--- config.mk ---
export PLATFORM = ihp-sg13g2
export DESIGN_NAME = clk_div_prog
export DESIGN_NICKNAME = d
export VERILOG_FILES = /design/src/rtl/clk_div_prog.sv
export SDC_FILE = /design/constraint.sdc
export NUM_CORES = 1
export LEC_CHECK = 0
export ABC_AREA = 1
export BUFFER_PORTS_ARGS = -buffer_cell sg13g2_buf_2
export CAP_MARGIN = 20
export CORE_AREA = 18 18 81 84
export CTS_CLUSTER_SIZE = 4
export DETAILED_ROUTE_END_ITERATION = 10
export DIE_AREA = 0 0 99 102
export SLEW_MARGIN = 20
export SYNTH_ARGS = -nofsm -noshare
export SYNTH_HDL_FRONTEND = slang
export SYNTH_SLANG_ARGS = --single-unit
--- constraint.sdc ---
create_clock -name CLK -period 2.8 [get_ports CLK]
set_clock_uncertainty 0.2 [all_clocks]
set_input_delay 0.14 -clock CLK [delete_from_list [all_inputs] [get_ports CLK]]
set_output_delay 0.14 -clock CLK [all_outputs]
set_load 0.02 [all_outputs]
--- src/rtl/clk_div_prog.sv ---
// Programmable integer clock divider with a registered, glitch-free output.
// The divide ratio is latched only at period start, and stopping waits for the period boundary.
module clk_div_prog #(
    parameter int unsigned WIDTH = 4
) (
    input  logic             CLK,
    input  logic             RST,
    input  logic             EN,
    input  logic [WIDTH-1:0] DIV,
    output logic             O,
    output logic             TICK,
    output logic             BUSY,
    output logic [WIDTH-1:0] CNT
);

    localparam int unsigned MIN_RATIO = 2;

    typedef enum logic {
        IDLE = 1'b0,
        RUN  = 1'b1
    } state_t;

    state_t           state_q, state_d;
    logic [WIDTH-1:0] cnt_q, cnt_d;
    logic [WIDTH-1:0] ratio_q, ratio_d;
    logic             o_q, o_d;
    logic             tick_q, tick_d;
    logic             busy_q, busy_d;

    logic [WIDTH-1:0] div_sat_c;
    logic [WIDTH-1:0] half_c;
    logic [WIDTH-1:0] cnt_inc_c;
    logic             last_c;

    // Ratios 0 and 1 collapse to the minimum legal ratio.
    assign div_sat_c = (DIV < WIDTH'(MIN_RATIO)) ? WIDTH'(MIN_RATIO) : DIV;
    assign half_c    = ratio_q >> 1;
    assign cnt_inc_c = cnt_q + WIDTH'(1);
    assign last_c    = (cnt_q == ratio_q - WIDTH'(1));

    always_comb begin
        state_d = state_q;
        cnt_d   = cnt_q;
        ratio_d = ratio_q;
        o_d     = o_q;
        tick_d  = 1'b0;

        if (state_q == IDLE) begin
            cnt_d = '0;
            o_d   = 1'b0;
            if (EN) begin
                state_d = RUN;
                o_d     = 1'b1;
                tick_d  = 1'b1;
                ratio_d = div_sat_c;
            end
        end else begin
            if (!last_c) begin
                cnt_d = cnt_inc_c;
                o_d   = (cnt_inc_c < half_c);
            end else if (EN) begin
                cnt_d   = '0;
                o_d     = 1'b1;
                tick_d  = 1'b1;
                ratio_d = div_sat_c;
            end else begin
                // Full period done and no run request: park without a runt pulse.
                state_d = IDLE;
                cnt_d   = '0;
                o_d     = 1'b0;
            end
        end

        busy_d = (state_d == RUN);
    end

    always_ff @(posedge CLK) begin
        if (RST) begin
            state_q <= IDLE;
            cnt_q   <= '0;
            ratio_q <= WIDTH'(MIN_RATIO);
            o_q     <= 1'b0;
            tick_q  <= 1'b0;
            busy_q  <= 1'b0;
        end else begin
            state_q <= state_d;
            cnt_q   <= cnt_d;
            ratio_q <= ratio_d;
            o_q     <= o_d;
            tick_q  <= tick_d;
            busy_q  <= busy_d;
        end
    end

    assign O    = o_q;
    assign TICK = tick_q;
    assign BUSY = busy_q;
    assign CNT  = cnt_q;

endmodule

==> results of run 1 <==
-- power groups by stage --
stage | sequential, uW | combinational, uW | clock [uW]
2_1_floorplan | 231 | 27.5 | 0
3_3_place_gp | 230 | 40.9 | 0
3_5_place_dp | 230 | 41.3 | 0
4_1_cts | 226 | 44.3 | 58.0
5_1_grt | 226 | 50.4 | 63.9
6_report | 226 | 44.1 | 55.4
-- kinds of logic after synthesis --
logic type,count (synthesis),share of synthesized area
AO/OA/AOI/OAI,7,0.0546
XOR/XNOR,7,0.0874
buffers and inverters,9,0.0452
flip-flops,11,0.463
other,1,0.00624
AND/OR/NAND/NOR,47,0.343
-- critical path, delay by kind of cell, from the launching register on --
| kind | cells | cell delay [ns] |
|---|---|---|
| buf+inv | 1 | 0.37 |
| simple gates | 5 | 0.29 |
| flops | 1 | 0.28 |
| compound gates | 1 | 0.09 |
| xor+xnor | 1 | 0.14 |
-- what timing repair did --
item                                    in CTS  in global routing
endpoints found under the hold margin        3                  0
endpoints found under the setup margin       0                  0
hold buffers                                 3                  0
-- placed cells by master (no fill, tap or decap) --
master,synthesis,layout
xor2_1,2,2
nor2_2,2,2
dfrbpq_1,11,11
dlygate4sd3_1,0,3
nor2b_1,5,5
nand4_1,1,1
xnor2_1,5,5
buf_2,0,16
nand2_2,6,6
nor3_1,1,1
nand3_1,7,7
a21oi_1,2,2
nand2b_1,1,1
o21ai_1,5,5
inv_2,2,2
tiehi,1,11
nand2_1,15,15
inv_1,7,8
nor2_1,9,9
-- sequential cells by signal, indices dropped and copies added, names as in the netlist --
register  count
TICK          1
CNT           4
ratio_q       4
O             1
BUSY          1
-- layer usage --
layer,part of all wire,track usage
Metal2,0.64,0.0795
Metal3,0.35,0.0357
Metal4,0.0061,0
Metal5,0,0
-- cell type report --
class	count	share of cell area
multi-input combinational	61	0.393
sequential	11	0.375
timing repair buffer	16	0.116
clock buffer	3	0.0190
tie	11	0.0556
clock inverter	1	0.00379
inverter	9	0.0367
-- worst paths after layout --
kind / startpoint / to / slack [ns] / depth (start not counted)
max: ratio_q[1] / BUSY / 1.31 / 8
min: DIV[2] / ratio_q[2] / 0.05 / 5
max reg2reg: ratio_q[1] / BUSY / 1.31 / 8
min reg2reg: CNT[0] / CNT[0] / 0.14 / 1
-- stage by stage --
stage	setup slack [ns]	util	instances	hold WS (ns)	total power, uW
floorplan	1.64	-	92	-0.00728	259
global placement	1.59	0.338	105	0.0848	271
detailed placement	1.56	0.338	105	0.0823	271
CTS	1.32	0.358	112	0.0352	328
global route	1.18	0.358	112	0.0587	341
finish	1.31	0.358	112	0.0464	326
==> impl_metrics.yaml, run 1 <==
power:
  clkPwrFrac: 0.170
  p_leak_uw: 0.163
  power_frac_comb: 0.136
  power_per_cell_area_nw_per_um2: 227
  p_switching_uw: 62.4
  peakVddDrop_v: 0.00176
  seqPwrFrac: 0.694
  intPower_uw: 263
  swShare: 0.192
worst_setup_path:
  worst-endpoint-required_ns: 2.65
  crit_arrival_ns: 1.34
  worst_setup_path_start_kind: "flip-flop"
  cpPeakStageDelay_ns: 0.37
  end_kind: "flip-flop"
  critPathMostFrequentCell: "nand2_2"
  critPathMaxFanout: 7
  crit_type: "flip-flop to flip-flop"
  cp_slowest_cell: "dlygate4sd3_1"
  path_cells: "xor2_1, nor2b_1, nor2_1, nor2_2, nand2_2, nand2_2, a21oi_1, dlygate4sd3_1"
clock_network:
  cts_root_buf: "buf_2"
  insertion_delay_ns: 0.16
  cts_resized: 0
  cts_setup_buffers: 0
  cts_htree_levels: 1
  max-clock-path-buffers: 2
  clock-sinks: 11
  path_clk_slew_ns: 0.07
  cts_buffers: 3
  cts_tree: "done"
sta:
  tightest_slew_ns: 0.185
  relSlewSlack: 0.926
  drv_fanout: 0
  fin_crit_sh: 0.533
  maxSlewViolCount: 0
  tns_ns: 0
  finalSetupViolCount: 0
  fin_crit_ns: 1.49
  max_freq_ghz: 0.670
  rsz0062_at_grt: "false"
  report.final.hold_viol_count: 0
synthesis:
  synth_ff_type: "dfrbpq_1"
  yosysMostFrequentCell: "nand2_1"
  yosys-top-cells-count: "15 x nand2_1, 11 x dfrbpq_1, 9 x nor2_1"
  yosysWarnings: 1
  synth_largest_area_cell: "dfrbpq_1"
  synth_top_area_frac: 0.463
  syn-instance-count: 82
  ys_ff_latch: 11
  synth.area.top_cells: "dfrbpq_1 46%, nand2_1 9.4%, xnor2_1 6.2%"
  synth-seq-area-share: 0.463
  syn-cell-area_um2: 1160
  post_synth.cell_area_avg_um2: 14.2
  synthDistinctLibCells: 17
die:
  rows: 17
  die_h_um: 102
  start_util: 0.290
  taps: 0
  core_um2: 4010
  die_w_um: 99
  design.die.area_um2: 10100
  ios: 14
place:
  gp_congestion: 0.508
  placed_area_um2: 1350
  io_buffers: 13
  hpwl_um: 1490
routing:
  num_vias: 529
  drc: 0
  ant_nets: 0
  wl_metal2_um: 1160
  dr.pass1.iters: 4
  wl_per_cell_um: 16.1
  vias_per_cell: 4.72
  drt_wl_total_um: 1800
  metal3RoutedLength_um: 633
  drt_iter0_drc: 31
  routed-wl-metal4_um: 11
global_route:
  grt_pass1_vias: 544
  grt_overflow_total: 0
  antenna_found_initial: 0
  grt_max_degree: 8
  track_usage: 0.0276
  grt_pass1_wl_um: 3070
finish:
  diodes: 0
  nFillCells: 282
  multi_input_area_um2: 564
  drive_gt1_frac: 0.232
  final_cell_area_um2: 1440
  ff_latch_area_um2: 539
  area_delta_synth_final_pct: 23.4
  nNetsFinal: 120
run:
  maxCapViolations: 0
worst_hold_path:
  hp-class: "primary input to flip-flop"
outcome:
  outcome: "finished, final reports clean"
Note: power is estimated with default switching activity, not from simulation.
==> run 2: changes to the inputs <==
==> constraint.sdc (replaced) <==
create_clock -name CLK -period 1.3 [get_ports CLK]
set_clock_uncertainty 0.2 [all_clocks]
set_input_delay 0.065 -clock CLK [delete_from_list [all_inputs] [get_ports CLK]]
set_output_delay 0.065 -clock CLK [all_outputs]
set_load 0.02 [all_outputs]
==> run 2 against run 1 <==
Net effect: wire length increased by 11%; final area rose by 9.6%; worst setup slack worse by 1.3 ns; worst hold slack worse by 0.029 ns; register-to-register slack got worse by 1.3 ns; sequential cell count stayed put; count of clock-buffer cells in the layout is the same; critical path depth up 2; first-iteration DRC count rose by 100%; largest cell class unchanged; highest routed layer unchanged.
==> impl_metrics.yaml, run 2 (same netlist as run 1, synthesis figures left out) <==
outcome:
  outcome: "finished, final reports clean"
worst_setup_path:
  rr_endpoint: "ratio_q[0]"
  crit_start: "ratio_q[0]"
  path_depth: 10
  timing.rr.start: "ratio_q[0]"
  cp_slowest_cell: "dfrbpq_2"
  worst_setup_path_start_kind: "flip-flop"
  crit_type: "flip-flop to flip-flop"
  worst-endpoint-required_ns: 1.15
  critPathTopFamily: "simple AND/OR/NAND/NOR gates"
  critPathMostFrequentCell: "nand2_2"
  end_kind: "flip-flop"
  path_cells: "inv_2, nor2_1, nor2b_2, nor2_2, nor2_2, nand2_2, nand2_2, nand2_2, nand2_2, nor2b_1"
  critPathMaxFanout: 6
  crit_arrival_ns: 1.11
  r2r_cells: 10
  cp_num_buf_inv: 1
  r2r_slack_ns: 0.04
  endpoint: "ratio_q[0]"
  cpPeakStageDelay_ns: 0.23
worst_hold_path:
  hp-class: "primary input to flip-flop"
clock_network:
  insertion_delay_ns: 0.17
  max-clock-path-buffers: 2
  cts_tree: "done"
  cts_htree_levels: 1
  cts_root_buf: "buf_2"
  path_clk_slew_ns: 0.07
  cts_buffers: 3
  clock-sinks: 11
sta:
  relSlewSlack: 0.928
  fin_crit_sh: 0.966
  drv_fanout: 0
  fin_ws_ns: 0.0444
  fin_crit_ns: 1.26
  finalSetupViolCount: 0
  hold_ws_ns: 0.0170
  rsz0062_at_grt: "true"
  maxSlewViolCount: 0
  report.final.hold_viol_count: 0
  tightest_slew_ns: 0.181
  tns_ns: 0
  max_freq_ghz: 0.796
routing:
  drt_wl_total_um: 2000
  ant_nets: 0
  drt_iter0_drc: 63
  drc: 0
  num_vias: 605
  wl_per_cell_um: 16.4
  dr.pass1.iters: 4
  vias_per_cell: 4.96
global_route:
  grt_pass1_wl_um: 3280
  grt_pass1_vias: 595
  track_usage: 0.0299
  grt_max_degree: 8
  grt_overflow_total: 0
  antenna_found_initial: 0
die:
  start_util: 0.290
  die_w_um: 99
  die_h_um: 102
  taps: 0
  ios: 14
  core_um2: 4010
  design.die.area_um2: 10100
  rows: 17
finish:
  nFillCells: 265
  area_delta_synth_final_pct: 35.3
  diodes: 0
  drive_gt1_frac: 0.328
  final_cell_mix: "16 x buf_2, 12 x nand2_2, 11 x tiehi"
  nNetsFinal: 130
  layout_commonest_cell: "buf_2"
place:
  pre_cts_slack_ns: 0.0481
  gp_congestion: 0.500
  io_buffers: 13
  hpwl_um: 1510
power:
  p_leak_uw: 0.158
  power_per_cell_area_nw_per_um2: 460
  peakVddDrop_v: 0.00303
run:
  maxCapViolations: 0
-- run 2: cell count changes in the layout (fill, tap and decap cells not counted), moves of 4 or more --
cell      previous run  this run
dfrbpq_1            11         7
nand2_2              6        12
dfrbpq_2             0         4
nand2_1             15         9
buf_1                0         8
-- run 2: worst min path at each step --
stage                 endpoint    from  cells past startpoint
finish              ratio_q[1]  DIV[1]                      4
global route        ratio_q[1]  DIV[1]                      4
CTS                 ratio_q[1]  DIV[1]                      4
detailed placement        BUSY     RST                      2
global placement             O     RST                      2
floorplan                 BUSY     RST                      1
-- run 2: per-stage QoR --
step | utilization | instance area, um2 | power, uW | std cells
after floorplan | - | 1240 | 557 | 92
after detailed placement | 0.338 | 1350 | 585 | 105
after global placement | 0.338 | 1350 | 583 | 105
after global routing | 0.392 | 1570 | 760 | 122
after CTS | 0.366 | 1470 | 708 | 114
final | 0.392 | 1570 | 724 | 122
-- run 2: report_power, final --
| group | total [uW] | switching, uW | internal [uW] |
|---|---|---|---|
| logic | 117 | 60.4 | 56.2 |
| registers | 490 | 13.7 | 477 |
| clock network | 117 | 68.4 | 48.4 |
-- run 2: area by class of cell --
class	count	area, um2	area share
clock inverters	1	5.44	0.00346
repair buffers	26	258	0.164
clock buffers	3	27.2	0.0173
flip-flops and latches	11	546	0.347
tie cells	11	79.8	0.0507
inverters	9	52.6	0.0334
multi-input cells	61	604	0.384
-- run 2: worst register-to-register path: cells and delay by family, from the launching register on --
family	cells	stage delay [ns]
simple gates	9	0.68
flops	1	0.23
buf+inv	1	0.05
-- run 2: what timing repair did --
action                                 CTS  global route
hold buffers                             5             0
setup endpoints to repair                0            10
endpoints found under the hold margin    7             0
resized for setup                        0            14
setup buffers                            0             8
-- run 2: layer usage --
layer	global-route usage	vias up	routed length, um
Metal2	0.0879	264	1240
Metal4	0	0	45
Metal5	0	-	0
Metal1	-	334	-
Metal3	0.0372	7	710
==> run 3: changes to the inputs <==
--- a/config.mk
+++ b/config.mk
@@ -5,7 +5,6 @@
 export SDC_FILE = /design/constraint.sdc
 export NUM_CORES = 1
 export LEC_CHECK = 0
-export ABC_AREA = 1
 export BUFFER_PORTS_ARGS = -buffer_cell sg13g2_buf_2
 export CAP_MARGIN = 20
 export CORE_AREA = 18 18 81 84
==> run 3 against run 2 <==
Net effect: the flow now finishes with violations (setup timing); power decreased by 1.2%; utilization up 0.23 points; synthesized area up 1.1%; sequential power down 2%; die area stayed put; fmax is 4.5% lower; via count rose by 0.17%; count of clock-buffer cells in the layout is the same; global-route usage is 0.39 points higher; highest routed layer unchanged.
==> impl_metrics.yaml, run 3 <==
outcome:
  outcome: "complete, but fails checks"
  violations: "setup timing"
global_route:
  antenna_found_initial: 0
  grt_overflow_total: 0
  grt_pass1_wl_um: 3690
  grt_pass1_vias: 615
  grt_max_degree: 9
  track_usage: 0.0338
routing:
  drc: 0
  drt_wl_total_um: 2300
  ant_nets: 0
  wl_per_cell_um: 20.6
  metal3RoutedLength_um: 825
  drt_iter0_drc: 40
  num_vias: 606
  routed-wl-metal4_um: 66
  vias_per_cell: 5.41
  wl_metal2_um: 1410
  dr.pass1.iters: 4
  topRoutingLayerUsed: "Metal4"
synthesis:
  syn-instance-count: 73
  yosysWarnings: 1
  syn-cell-area_um2: 1180
  ys_ff_latch: 11
  yosysMostFrequentCell: "dfrbpq_1"
  post_synth.cell_area_avg_um2: 16.1
  synth_ff_type: "dfrbpq_1"
  synth-seq-area-share: 0.458
  synthDistinctLibCells: 23
  synth.area.top_cells: "dfrbpq_1 46%, mux2_1 9.3%, nor2b_1 6.9%"
  yosys-top-cells-count: "11 x dfrbpq_1, 9 x nor2b_1, 8 x nor3_1"
  synth_top_area_frac: 0.458
  synth_largest_area_cell: "dfrbpq_1"
clock_network:
  path_clk_slew_ns: 0.07
  insertion_delay_ns: 0.17
  cts_buffers: 3
  cts_tree: "done"
  cts_htree_levels: 1
  clock-sinks: 11
  max-clock-path-buffers: 2
  cts_root_buf: "buf_2"
finish:
  ff_latch_area_um2: 543
  nFillCells: 265
  nNetsFinal: 120
  diodes: 0
  final_cell_mix: "18 x buf_2, 11 x tiehi, 9 x dfrbpq_1, 9 x nor2b_1"
  layout_commonest_cell: "buf_2"
  multi_input_area_um2: 622
  drive_gt1_frac: 0.241
  post-route-util: 0.395
  final_cell_area_um2: 1580
  area_delta_synth_final_pct: 34.6
power:
  peakVddDrop_v: 0.00468
  power_per_cell_area_nw_per_um2: 452
  p_leak_uw: 0.158
die:
  die_w_um: 99
  ios: 14
  start_util: 0.293
  rows: 17
  taps: 0
  design.die.area_um2: 10100
  core_um2: 4010
  die_h_um: 102
place:
  pre_cts_slack_ns: 0.0121
  io_buffers: 13
  hpwl_um: 1700
  gp_congestion: 0.489
  placed_area_um2: 1400
sta:
  drv_fanout: 0
  tns_ns: -0.0304
  tightest_slew_ns: 0.172
  fin_crit_ns: 1.32
  hold_ws_ns: 0.205
  report.final.hold_viol_count: 0
  fin_ws_ns: -0.0153
  finalSetupViolCount: 5
  max_freq_ghz: 0.760
  relSlewSlack: 0.932
  fin_crit_sh: 1.01
  rsz0062_at_grt: "true"
  maxSlewViolCount: 0
worst_hold_path:
  hp-class: "primary input to flip-flop"
worst_setup_path:
  worst-endpoint-required_ns: 1.14
  end_kind: "flip-flop"
  crit_arrival_ns: 1.16
  worst_setup_path_start_kind: "flip-flop"
  crit_type: "flip-flop to flip-flop"
  critPathMaxFanout: 5
run:
  maxCapViolations: 0
run 3: cell count changes after synthesis, sizes merged, moves of 3 or more:
cell	before	now
nor3	1	8
xnor2	5	2
inv	9	5
nor2	11	6
nand2	21	1
nand3	7	1
nor2b	5	9
mux2	0	6
a21o	0	4
run 3: logic make-up (layout without fill, tap and decap cells):
family                    Yosys count  count (layout)  share of synthesized area
xor gates and xnor gates            5               5                     0.0617
other                               1              11                    0.00617
AOI/OAI and AO/OA                  11              11                      0.103
buffers and inverters               7              36                     0.0370
DFF                                11              11                      0.458
and+or+nand+nor                    32              32                      0.241
muxes                               6               6                     0.0926
run 3: layout make-up:
| type | instances | share of cell area |
|---|---|---|
| repair buffers | 27 | 0.175 |
| flip-flops and latches | 11 | 0.343 |
| tie cells | 11 | 0.0505 |
| clock inverters | 1 | 0.00344 |
| clock buffers | 3 | 0.0172 |
| inverters | 5 | 0.0172 |
| multi-input cells | 54 | 0.393 |
run 3: metal layers:
layer | GRT usage | vias up
Metal5 | 0 | -
Metal2 | 0.0940 | 274
Metal3 | 0.0461 | 14
Metal1 | - | 318
Metal4 | 0 | 0
run 3: critical path, cell delays in order (launching register included):
cell      delay, ns
dfrbpq_2       0.21
xor2_1         0.15
mux2_1         0.19
a21o_1         0.16
a21o_2         0.21
a21oi_2        0.09
run 3: timing repair:
| item | CTS | global route |
|---|---|---|
| gates resized for setup | 3 | 5 |
| setup buffers | 1 | 0 |
| pin swaps | 2 | 5 |
| hold buffers | 6 | 0 |
| endpoints found under the hold margin | 7 | 0 |
| setup endpoints to repair | 10 | 11 |
run 3: path summary, 6_finish.rpt:
check / endpoint / cells after the start / from / slack [ns]
worst max register to register: BUSY / 5 / CNT[3] / -0.02
worst max-delay path: BUSY / 5 / CNT[3] / -0.02
worst min register to register: ratio_q[0] / 2 / ratio_q[0] / 0.23
worst min-delay path: O / 3 / RST / 0.20
run 3: power by group:
part / total (uW) / internal (uW) / switching, uW
combinational: 113 / 58.7 / 54.4
clock: 120 / 48.5 / 71.6
sequential: 482 / 473 / 8.71
total: 715 / 580 / 135
run 3: through the flow:
| step | std cells | power (uW) |
|---|---|---|
| after floorplan | 83 | 553 |
| after global placement | 101 | 582 |
| after detailed placement | 101 | 584 |
| after CTS | 112 | 713 |
| after global routing | 112 | 743 |
| final | 112 | 715 |
